$ cat config.mk
export PLATFORM = asap7
export DESIGN_NAME = addr_gen_2d
export DESIGN_NICKNAME = d
export VERILOG_FILES = /design/src/rtl/addr_gen_2d.sv
export SDC_FILE = /design/constraint.sdc
export NUM_CORES = 1
export LEC_CHECK = 0
export BUFFER_PORTS_ARGS = -buffer_cell BUFx4_ASAP7_75t_R
export CAP_MARGIN = 25
export CORE_MARGIN = 2
export CORE_UTILIZATION = 51
export CORNER = BC
export CTS_BUF_LIST = BUFx8_ASAP7_75t_R
export CTS_CLUSTER_DIAMETER = 15
export DETAILED_ROUTE_END_ITERATION = 7
export GPL_TIMING_DRIVEN = 0
export PLACE_DENSITY_LB_ADDON = 0.15
export SLEW_MARGIN = 15
export SYNTH_ARGS = -nofsm -noshare
export SYNTH_HDL_FRONTEND = slang
export SYNTH_SLANG_ARGS = --single-unit
$ cat constraint.sdc
# times in ps, capacitances in fF
create_clock -name clk -period 170 [get_ports clk]
set_input_delay 34 -clock clk [delete_from_list [all_inputs] [get_ports clk]]
set_output_delay 34 -clock clk [all_outputs]
set_load 1 [all_outputs]
$ cat src/rtl/addr_gen_2d.sv
// ============================================================================
// addr_gen_2d : nested image-group x library-vector address generator
// Rev 1.0
// ============================================================================
`default_nettype none

module addr_gen_2d #(
  parameter int IMG_VEC_MAX = 10,
  parameter int LIB_VEC_MAX = 6,
  parameter int NCH         = 4,
  localparam int IAW = (IMG_VEC_MAX > 1) ? $clog2(IMG_VEC_MAX) : 1,
  localparam int LAW = (LIB_VEC_MAX > 1) ? $clog2(LIB_VEC_MAX) : 1
) (
  input  logic           clk,
  input  logic           rst_n,
  input  logic           start_i,
  input  logic           abort_i,
  input  logic [IAW:0]   cfg_img_num_i,
  input  logic [LAW:0]   cfg_lib_num_i,
  output logic           out_valid_o,
  input  logic           out_ready_i,
  output logic [LAW-1:0] lib_addr_o,
  output logic [IAW-1:0] img_base_o,
  output logic [NCH-1:0] img_mask_o,
  output logic           row_last_o,
  output logic           job_last_o,
  output logic           busy_o,
  output logic           done_o,
  output logic           aborted_o
);

  typedef enum logic [0:0] {
    S_IDLE = 1'b0,
    S_RUN  = 1'b1
  } state_t;

  state_t         state_q, state_d;
  logic [LAW-1:0] lib_addr_q, lib_addr_d;
  logic [IAW-1:0] img_base_q, img_base_d;
  logic [IAW:0]   img_num_q, img_num_d;
  logic [LAW:0]   lib_num_q, lib_num_d;
  logic           done_q, done_d;
  logic           aborted_q, aborted_d;

  logic           w_run;
  logic           w_xfer;
  logic           w_row_last;
  logic           w_job_last;
  logic [IAW:0]   w_base_next;
  logic [NCH-1:0] w_mask;

  assign w_run       = (state_q == S_RUN);
  assign w_xfer      = w_run && out_ready_i;
  assign w_row_last  = w_run && ({1'b0, lib_addr_q} == (lib_num_q - 1'b1));
  // Compared at 32 bits so base+NCH cannot wrap when NCH exceeds the base width.
  assign w_job_last  = w_row_last &&
                       ((32'(img_base_q) + 32'(NCH)) >= 32'(img_num_q));
  assign w_base_next = {1'b0, img_base_q} + (IAW+1)'(NCH);

  for (genvar k = 0; k < NCH; k++) begin : g_mask
    assign w_mask[k] = w_run && ((32'(img_base_q) + 32'(k)) < 32'(img_num_q));
  end

  always_comb begin
    state_d    = state_q;
    lib_addr_d = lib_addr_q;
    img_base_d = img_base_q;
    img_num_d  = img_num_q;
    lib_num_d  = lib_num_q;
    done_d     = 1'b0;
    aborted_d  = 1'b0;

    if (abort_i) begin
      state_d    = S_IDLE;
      lib_addr_d = '0;
      img_base_d = '0;
      done_d     = w_run;
      aborted_d  = w_run;
    end else begin
      case (state_q)
        S_IDLE: begin
          if (start_i) begin
            img_num_d  = cfg_img_num_i;
            lib_num_d  = cfg_lib_num_i;
            lib_addr_d = '0;
            img_base_d = '0;
            if ((cfg_img_num_i == '0) || (cfg_lib_num_i == '0)) begin
              done_d = 1'b1;
            end else begin
              state_d = S_RUN;
            end
          end
        end
        S_RUN: begin
          if (w_xfer) begin
            if (w_job_last) begin
              state_d    = S_IDLE;
              lib_addr_d = '0;
              img_base_d = '0;
              done_d     = 1'b1;
            end else if (w_row_last) begin
              lib_addr_d = '0;
              img_base_d = w_base_next[IAW-1:0];
            end else begin
              lib_addr_d = lib_addr_q + 1'b1;
            end
          end
        end
        default: state_d = S_IDLE;
      endcase
    end
  end

  always_ff @(posedge clk or negedge rst_n) begin
    if (!rst_n) begin
      state_q    <= S_IDLE;
      lib_addr_q <= '0;
      img_base_q <= '0;
      img_num_q  <= '0;
      lib_num_q  <= '0;
      done_q     <= 1'b0;
      aborted_q  <= 1'b0;
    end else begin
      state_q    <= state_d;
      lib_addr_q <= lib_addr_d;
      img_base_q <= img_base_d;
      img_num_q  <= img_num_d;
      lib_num_q  <= lib_num_d;
      done_q     <= done_d;
      aborted_q  <= aborted_d;
    end
  end

  assign out_valid_o = w_run;
  assign busy_o      = w_run;
  assign lib_addr_o  = lib_addr_q;
  assign img_base_o  = img_base_q;
  assign img_mask_o  = w_mask;
  assign row_last_o  = w_row_last;
  assign job_last_o  = w_job_last;
  assign done_o      = done_q;
  assign aborted_o   = aborted_q;

endmodule

`default_nettype wire

==> results.toml, run 1 <==
[route]
first_pass_iters = 2
drc = 0
drt_iter0_drc = 24
via_per_inst = 5.68
wl_per_cell_um = 1.57
wl_um = 387
dr_total_vias = 1403
detail-route-antenna-nets = 0

[synth]
syn-mean-instance-area_um2 = 0.132
yosys-top-cells-area = "DFFASRHQNx1 (37%), NOR2x1 (6.5%), AO21x1 (6.0%)"
synth_area_um2 = 17.4
seq_area_frac_synth_pct = 37.1
yosysMostFrequentCell = "DFFASRHQNx1"
async_flop_share_pct = 100
netlist_instances = 132
synth_top_area_cell = "DFFASRHQNx1"
synth-seq-cells = 17
synth_common_cells = "DFFASRHQNx1 (17), INVx1 (14), NOR2x1 (13), AO21x1 (12), AND2x2 (10)"
yosysUniqueCellTypes = 31
synth_top_cell_area_share_pct = 37.1
yosys_warnings = 1
synth-main-ff-cell = "DFFASRHQNx1"

[setup_path]
crit_start = "lib_num_q[1]$_DFFE_PN0P_"
path_delay_family = "flip-flops"
critPathRequiredTime_ps = 136
path_class = "reg -> out"
path_buf_inv = 2
crit_end = "job_last_o"
r2r-end = "done_o$_DFF_PN0_"
worst-path-stages = 6
worstRegToRegCells = 8
critical_path.cell_chain = "BUFx3 -> XNOR2x1 -> OR3x1 -> AO21x1 -> AOI221x1 -> BUFx4f"
critPathMaxFanout = 3
critPathMaxStageDelay_ps = 42
cp_slowest_cell = "DFFASRHQNx1"
cp.arrival_ps = 189
critPathCaptureType = "primary output"
cp-start-kind = "flop"
reg2reg_slack_ps = -38
r2r_start = "lib_num_q[1]$_DFFE_PN0P_"

[sta]
hold_viol = 0
setup_viol = 13
final.setup_skew_ps = 1.54
period_share_pct = 131
worst_slack_ps = -53.0
timing.fmax_mhz = 4480
worstMarginPinSlew_ps = 59.1
slew_headroom_pct = 81.5
fin_crit_ps = 223
grt_setup_unrepaired = "true"
final.setup.tns_ps = -449
final-max-slew-violation-count = 0

[cells_and_area]
nNetsFinal = 220
seqCellArea_um2 = 6.44
multiInputGateArea_um2 = 9.29
final_core_util_pct = 78.8
num_antenna_cells = 0
nFillCells = 170
drive_gt1_share_pct = 50.2
areaGrowthSynthToFinish_pct = 48.6
postLayoutCellArea_um2 = 25.8

[clock_network]
clock_path_buffers = 2
cts-hold-fix-buffers = 0
root_buffer = "BUFx8"
cts_tree = "done"
clk_latency_ps = 34
numCtsBuffers = 3
clk_pin_slew_ps = 11
numClockSinks = 17
cts.htree.levels = 1

[global_route]
grt_pass1_vias = 1305
grtUsageTotal_pct = 4.80
grt_pass1_wl_um = 617
grt_max_degree = 18
globalRouteOverflowTotal = 0

[placement]
port_buffers = 28
dpl_cell_area_um2 = 22.3
gp_congestion = 0.521
hpwlAfterDp_um = 288
pre_cts_slack_ps = -35.3

[pwr]
power.leakage_nw = 16.6
max-vdd-ir-drop_uv = 14900
p_per_area_nw_per_um2 = 23400

[floorplan]
core_area_um2 = 32.8
fp.dieH_um = 9.84
fp.dieW_um = 9.84
start_util_pct = 53.0
num_io_pins = 31
row_count = 21
fp.dieArea_um2 = 96.7

[run_status]
violations = "setup timing"
status = "finished with violations"

[flow_run]
max_cap_violations = 0

[worst_hold_path]
hold_class = "in -> async"
cells by family (layout without fill, tap and decap cells):
logic type	Yosys count	after routing	synth area share, %
compound gates	31	31	20.1
buf+inv	27	83	9.82
other cells	2	19	0.504
fa+ha+maj	4	4	3.02
simple gates	45	45	23.8
xor+xnor	6	6	5.63
flops	17	17	37.1
area by class of cell:
class	instances	area share, %
Clock inverter	1	0.339
Multi-Input combinational cell	86	36.0
Clock buffer	3	2.03
Tie cell	19	3.22
Tap cell	42	4.75
Timing Repair Buffer	54	22.0
Sequential cell	17	25.0
Inverter	17	3.56
Buffer	8	3.16
report_power, final:
group	total [W]	switching (W)	internal, W
sequential	0.000169	0.0000249	0.000144
combinational	0.000294	0.000119	0.000174
clock	0.000140	0.0000562	0.0000835
through the flow:
stage,std cells,power [W],hold slack [ps]
finish,247,0.000603,3.59
global route,247,0.000623,3.94
CTS,240,0.000590,3.89
detailed placement,219,0.000403,43.2
global placement,219,0.000400,43.4
floorplan,149,0.000347,17.1
cells in the final DEF (no fill, tap or decap), types with 2 or more instances in the layout:
cell	netlist	routed
OA211x2	3	3
BUFx6f	2	12
DFFASRHQNx1	17	17
OR4x1	4	4
INVx1	14	13
BUFx4f	0	4
OR3x1	3	3
AOI21x1	5	5
BUFx4	0	21
AND2x2	10	8
MAJx2	4	4
TIELOx1	1	2
AO21x1	12	10
XNOR2x2	5	5
OR5x1	2	2
TIEHIx1	1	17
AND3x1	3	3
AND2x4	0	2
OAI21x1	2	2
NAND2x1	6	6
OR2x2	2	2
OA21x2	4	4
BUFx3	2	21
AO21x2	0	2
NOR2x1	13	13
BUFx2	6	4
BUFx8	0	3
worst min path at each step:
stage,slack (ps),end,depth (start not counted)
2_1_floorplan,17,aborted_o$_DFF_PN0_,0
3_3_place_gp,43,img_base_o[3]$_DFFE_PN0P_,1
5_1_grt,4,lib_addr_o[0]$_DFFE_PN0P_,1
3_5_place_dp,43,img_base_o[3]$_DFFE_PN0P_,1
4_1_cts,4,img_base_o[2]$_DFFE_PN0P_,1
6_report,4,img_base_o[2]$_DFFE_PN0P_,1
routing by layer:
layer | part of all wire, % | wire [um] | up-vias | track usage (%)
M7 | 0 | 0 | - | 0
M6 | 0 | 0 | 0 | 0
M5 | 3.1 | 12 | 0 | 1.22
M4 | 11 | 42 | 16 | 2.43
M3 | 49 | 189 | 82 | 9.81
M2 | 37 | 143 | 746 | 9.91
M1 | - | - | 559 | -
state kept, by name, indices dropped and copies added, names as in the netlist:
signal      flops
img_num_q       5
lib_num_q       4
lib_addr_o      3
img_base_o      2
aborted_o       1
busy_o          1
done_o          1
repair_timing:
action	4_1_cts	5_1_grt
setup buffers	18	9
gates resized for setup	19	7
pin swaps	15	8
setup endpoints to repair	14	20
Power figures use the tool's default switching activity.
==> run 2, diff against run 1 <==
- ABC_AREA: not set -> 1
==> run 2 against run 1 <==
- the flow still finishes with violations (setup timing)
- critical path type unchanged
- synthesized area up 1.5%
- global-route usage fell by 0.063 points
- critical path depth grew 2
- via count shrank 4.9%
- largest cell class unchanged
- clock power decreased by 5%
- flip-flop and latch count unchanged
- combinational power is 4% higher
- largest power group unchanged
- clock-buffer cell count unchanged
- final area shrank 0.45%
==> results.toml, run 2 <==
[run_status]
status = "finished with violations"
violations = "setup timing"

[worst_hold_path]
hold_class = "in -> async"

[route]
drc = 0
first_pass_iters = 2
drt_iter0_drc = 10
via_per_inst = 5.51
detail-route-antenna-nets = 0
wl_um = 373
wl_per_cell_um = 1.54
dr_total_vias = 1334

[setup_path]
critPathMaxStageDelay_ps = 43
cp-start-kind = "flop"
critPathCaptureType = "primary output"
cp.arrival_ps = 190
path_class = "reg -> out"
cp_slowest_cell = "DFFASRHQNx1"
critPathRequiredTime_ps = 136
critPathMaxFanout = 3
path_delay_family = "simple AND/OR/NAND/NOR gates"
path_buf_inv = 3
critical_path.cell_chain = "INVx1 -> NOR2x1 -> BUFx6f -> NOR2x2 -> NOR2x1 -> OA21x2 -> AND2x4 -> BUFx6f"

[synth]
synth_top_area_cell = "DFFASRHQNx1"
synth_top_cell_area_share_pct = 36.6
yosys_warnings = 1
yosysMostFrequentCell = "NOR2x1"
yosysUniqueCellTypes = 28
syn-mean-instance-area_um2 = 0.134
synth_area_um2 = 17.6
seq_area_frac_synth_pct = 36.6
netlist_instances = 132
synth-main-ff-cell = "DFFASRHQNx1"
async_flop_share_pct = 100
yosys-top-cells-area = "DFFASRHQNx1 (37%), NOR2x1 (11%), AO21x1 (7.4%)"
synth_common_cells = "NOR2x1 (22), DFFASRHQNx1 (17), AO21x1 (15), INVx1 (15), NAND2x1 (10)"
synth-seq-cells = 17

[flow_run]
max_cap_violations = 0

[cells_and_area]
nNetsFinal = 215
areaGrowthSynthToFinish_pct = 45.7
num_antenna_cells = 0
seqCellArea_um2 = 6.44
multiInputGateArea_um2 = 9.86
final_cell_mix = "BUFx4 (21), NOR2x1 (18), DFFASRHQNx1 (17), TIEHIx1 (17), BUFx3 (15)"
largest_reg_flops = 5
final_common_cell = "BUFx4"
nFillCells = 158
postLayoutCellArea_um2 = 25.7
drive_gt1_share_pct = 43.5
top_register = "img_num_q"

[sta]
worst_slack_ps = -54.2
fin_crit_ps = 224
grt_setup_unrepaired = "true"
hold_ws_ps = 3.91
final.setup_skew_ps = 1.64
worstMarginPinSlew_ps = 42.4
setup_viol = 13
hold_viol = 0
timing.fmax_mhz = 4460
slew_headroom_pct = 86.7
final-max-slew-violation-count = 0
period_share_pct = 132

[pwr]
comb_power_share_pct = 50.5
power_switching_w = 0.000220
swShare_pct = 36.4
power_w = 0.000605
p_int_w = 0.000384
p_clk_share_pct = 22.1
max-vdd-ir-drop_uv = 14000
p_per_area_nw_per_um2 = 23500
seqPwrFrac_pct = 27.4
power.leakage_nw = 15.3

[global_route]
globalRouteOverflowTotal = 0
grtUsageTotal_pct = 4.74
grt_pass1_wl_um = 613
grt_pass1_vias = 1328
grt_max_degree = 18

[clock_network]
clk_latency_ps = 34
cts_tree = "done"
numClockSinks = 17
clock_path_buffers = 2
numCtsBuffers = 3
cts.htree.levels = 1
clk_pin_slew_ps = 12
root_buffer = "BUFx8"

[floorplan]
core_area_um2 = 32.8
fp.dieW_um = 9.88
num_io_pins = 31
fp.dieH_um = 9.88
start_util_pct = 53.8
fp.dieArea_um2 = 97.6
row_count = 21

[placement]
dpl_cell_area_um2 = 22.5
gp_congestion = 0.503
hpwlAfterDp_um = 289
port_buffers = 28
## run 2: changes by cell type after synthesis, sizes merged, moves of 3 or more
cell / before / now
OAI21: 2 / 8
XOR2: 0 / 3
NOR2: 13 / 22
OR3: 3 / 0
NAND2: 6 / 16
AND2: 10 / 6
AO21: 12 / 16
BUF: 10 / 7
XNOR2: 6 / 0
OA211: 3 / 0
MAJ: 4 / 0
## run 2: metrics by stage
step | setup TNS, ps | worst slack [ps] | util (%) | instances
final | -464 | -54.2 | 78.4 | 242
after global routing | -533 | -58.1 | 78.4 | 242
after CTS | -437 | -56.4 | 76.7 | 239
after detailed placement | -320 | -26.1 | 68.7 | 219
after global placement | -272 | -24.8 | 68.7 | 219
after floorplan | -24.1 | -5.49 | - | 149
## run 2: power by group through the flow
| stage | clock (W) | sequential (W) | combinational, W |
|---|---|---|---|
| after floorplan | 0 | 0.000168 | 0.000192 |
| after global placement | 0 | 0.000169 | 0.000244 |
| after detailed placement | 0 | 0.000170 | 0.000247 |
| after CTS | 0.000133 | 0.000166 | 0.000292 |
| after global routing | 0.000139 | 0.000167 | 0.000317 |
| final | 0.000133 | 0.000166 | 0.000305 |
## run 2: final cells by class
| type | instances | area share, % |
|---|---|---|
| buffer | 7 | 2.89 |
| clock buffer | 3 | 2.04 |
| clock inverter | 1 | 0.170 |
| inverter | 18 | 3.63 |
| multi-input combinational | 88 | 38.4 |
| sequential | 17 | 25.1 |
| tap | 42 | 4.77 |
| tie | 19 | 3.23 |
| timing repair buffer | 47 | 19.8 |
## run 2: final timing paths
check | endpoint | cells after the start | slack (ps) | startpoint
worst min register to register | img_num_q[1]$_DFFE_PN0P_ | 2 | 57 | img_num_q[1]$_DFFE_PN0P_
max in group asynchronous | lib_num_q[1]$_DFFE_PN0P_ | 1 | 155 | rst_n
worst min-delay path | img_base_o[2]$_DFFE_PN0P_ | 1 | 4 | rst_n
worst max register to register | busy_o$_DFF_PN0_ | 11 | -35 | img_num_q[3]$_DFFE_PN0P_
worst max-delay path | job_last_o | 8 | -54 | img_num_q[3]$_DFFE_PN0P_
min in group clk | done_o$_DFF_PN0_ | 2 | 12 | abort_i
## run 2: kinds of logic (layout without fill, tap and decap cells)
family | after synthesis | in the layout | synth area share [%]
XOR/XNOR | 3 | 3 | 2.81
flip-flops | 17 | 17 | 36.6
buffers and inverters | 25 | 76 | 8.44
AO/OA/AOI/OAI | 33 | 33 | 19.7
AND/OR/NAND/NOR | 52 | 52 | 32.0
other | 2 | 19 | 0.496
## run 2: layer usage
| metal | wire (um) | track usage, % | up-vias |
|---|---|---|---|
| M7 | 0 | 0 | - |
| M6 | 0 | 0 | 0 |
| M5 | 7 | 1.00 | 0 |
| M4 | 35 | 2.05 | 16 |
| M3 | 199 | 10.2 | 70 |
| M2 | 131 | 9.64 | 721 |
| M1 | - | - | 527 |
## run 2: timing repair
action	in CTS	in global routing
setup buffers	16	5
hold buffers	0	0
endpoints found under the setup margin	21	14
pin swaps	14	11
gates resized for setup	18	11
==> run 3, diff against run 2 <==
- GPL_TIMING_DRIVEN: 0 -> not set
==> run 3 against run 2 <==
- the run still ends with setup timing unresolved
- first-iteration DRC count grew to 4.4 times the previous value
- sequential power hardly changed
- via count is 0.37% lower
- sequential share of layout area is 0.54 points lower
- fmax is 0.12% higher
- final area is 2.2% higher
- final cell count is 4.5% higher
- worst hold slack worse by 1.3 ps
- core utilization is 1.7 points higher
- critical path depth is 2 lower
- die area stayed put
- critical path type unchanged
- largest cell class unchanged
- highest routed layer unchanged
==> results.toml, run 3 (same netlist as run 2, synthesis figures left out) <==
[run_status]
status = "finished with violations"
violations = "setup timing"

[placement]
gp_congestion = 0.514
port_buffers = 28
hpwlAfterDp_um = 300

[worst_hold_path]
hold_class = "in -> async"

[clock_network]
numClockSinks = 17
clk_latency_ps = 35
clk_pin_slew_ps = 12
cts.htree.levels = 1
root_buffer = "BUFx8"
clock_path_buffers = 2
numCtsBuffers = 3
cts_tree = "done"

[cells_and_area]
num_antenna_cells = 0
nNetsFinal = 226
drive_gt1_share_pct = 45.5
final_core_util_pct = 80.2
top_register = "img_num_q"
largest_reg_flops = 5
final_common_cell = "BUFx3"
areaGrowthSynthToFinish_pct = 49.0
final_cell_mix = "BUFx3 (32), NOR2x1 (22), BUFx4 (21)"

[setup_path]
cp.arrival_ps = 190
path_delay_family = "simple AND/OR/NAND/NOR gates"
reg2reg_slack_ps = -37
critPathRequiredTime_ps = 136
r2r-end = "done_o$_DFF_PN0_"
path_buf_inv = 1
critPathMaxStageDelay_ps = 56
cp_slowest_cell = "DFFASRHQNx1"
critPathCaptureType = "primary output"
cp-start-kind = "flop"
critPathMaxFanout = 5
r2r_start = "lib_num_q[0]$_DFFE_PN0P_"
critical_path.cell_chain = "NAND3x1 -> NAND3x2 -> NAND2x2 -> NOR3x2 -> AND2x4 -> BUFx6f"
path_class = "reg -> out"
worstRegToRegCells = 9

[global_route]
globalRouteOverflowTotal = 0
grt_max_degree = 19
grt_pass1_wl_um = 609
grtUsageTotal_pct = 4.73
grt_pass1_vias = 1301

[route]
via_per_inst = 5.25
drt_iter0_drc = 44
first_pass_iters = 2
drc = 0
wl_m4_um = 25
detail-route-antenna-nets = 0
wl_m2_um = 145
wl_per_cell_um = 1.45
dr_total_vias = 1329
wl_um = 368
wl_m3_um = 188

[sta]
period_share_pct = 132
final-max-slew-violation-count = 0
slew_headroom_pct = 86.8
hold_viol = 0
grt_setup_unrepaired = "true"
worst_slack_ps = -53.9
fin_crit_ps = 224
final.setup_skew_ps = 1.83
setup_viol = 13
worstMarginPinSlew_ps = 42.2
timing.fmax_mhz = 4470

[pwr]
max-vdd-ir-drop_uv = 14900
p_per_area_nw_per_um2 = 23900
power.leakage_nw = 15.7
power_w = 0.000629

[floorplan]
row_count = 21
core_area_um2 = 32.8
fp.dieW_um = 9.88
fp.dieH_um = 9.88
num_io_pins = 31
fp.dieArea_um2 = 97.6
start_util_pct = 53.8

[flow_run]
max_cap_violations = 0
run 3: cell type report:
| cell class | count | area (um^2) |
|---|---|---|
| well taps | 42 | 1.22 |
| repair buffers | 65 | 6.60 |
| flip-flops and latches | 17 | 6.44 |
| clock inverters | 1 | 0.0583 |
| inverters | 18 | 0.948 |
| multi-input cells | 88 | 9.62 |
| clock buffers | 3 | 0.525 |
| tie cells | 19 | 0.831 |
| fillers | 167 | 6.50 |
run 3: per-layer routing:
| metal | GRT usage, % | vias up | share of wire, % |
|---|---|---|---|
| M2 | 10.2 | 706 | 39 |
| M1 | - | 550 | - |
| M3 | 9.61 | 57 | 51 |
| M4 | 1.97 | 16 | 6.8 |
| M7 | 0 | - | 0 |
| M5 | 1.17 | 0 | 2.4 |
| M6 | 0 | 0 | 0 |
run 3: worst reg2reg max path: cells and delay by family (launching register included):
kind	cells	stage delay (ps)
buf+inv	3	37
simple gates	4	71
flops	1	56
compound gates	2	29
run 3: worst max path at each step:
stage / start / end / slack, ps / cells past startpoint
3_3_place_gp: lib_num_q[1]$_DFFE_PN0P_ / job_last_o / -21 / 8
4_1_cts: lib_num_q[0]$_DFFE_PN0P_ / job_last_o / -54 / 6
3_5_place_dp: lib_num_q[1]$_DFFE_PN0P_ / job_last_o / -24 / 8
6_report: lib_num_q[0]$_DFFE_PN0P_ / job_last_o / -54 / 6
5_1_grt: lib_num_q[1]$_DFFE_PN0P_ / job_last_o / -59 / 8
2_1_floorplan: lib_num_q[1]$_DFFE_PN0P_ / lib_addr_o[1]$_DFFE_PN0P_ / -5 / 8
run 3: per-stage QoR:
stage / std cells / cell area [um^2] / worst slack, ps / setup TNS, ps / hold WS [ps]
after detailed placement: 236 / 24.1 / -23.7 / -141 / 43.3
after global placement: 236 / 24.1 / -21.5 / -118 / 43.1
after CTS: 249 / 25.8 / -53.5 / -404 / 3.43
final: 253 / 26.3 / -53.9 / -445 / 2.62
after global routing: 253 / 26.3 / -59.1 / -511 / 2.56
after floorplan: 149 / 18.4 / -5.49 / -24.1 / 17.1
run 3: timing repair:
action                                  CTS  global route
endpoints found under the setup margin   14            15
setup buffers                            10             5
hold buffers                              0             0
resized for setup                        13             6
pin swaps                                14            10
run 3: report_power, final:
group / internal, W / leakage [nW] / total (W) / switching [W]
Sequential: 0.000143 / 1.88 / 0.000168 / 0.0000243
Combinational: 0.000180 / 13.4 / 0.000325 / 0.000145
Clock: 0.0000819 / 0.489 / 0.000136 / 0.0000545
Total: 0.000405 / 15.7 / 0.000629 / 0.000224
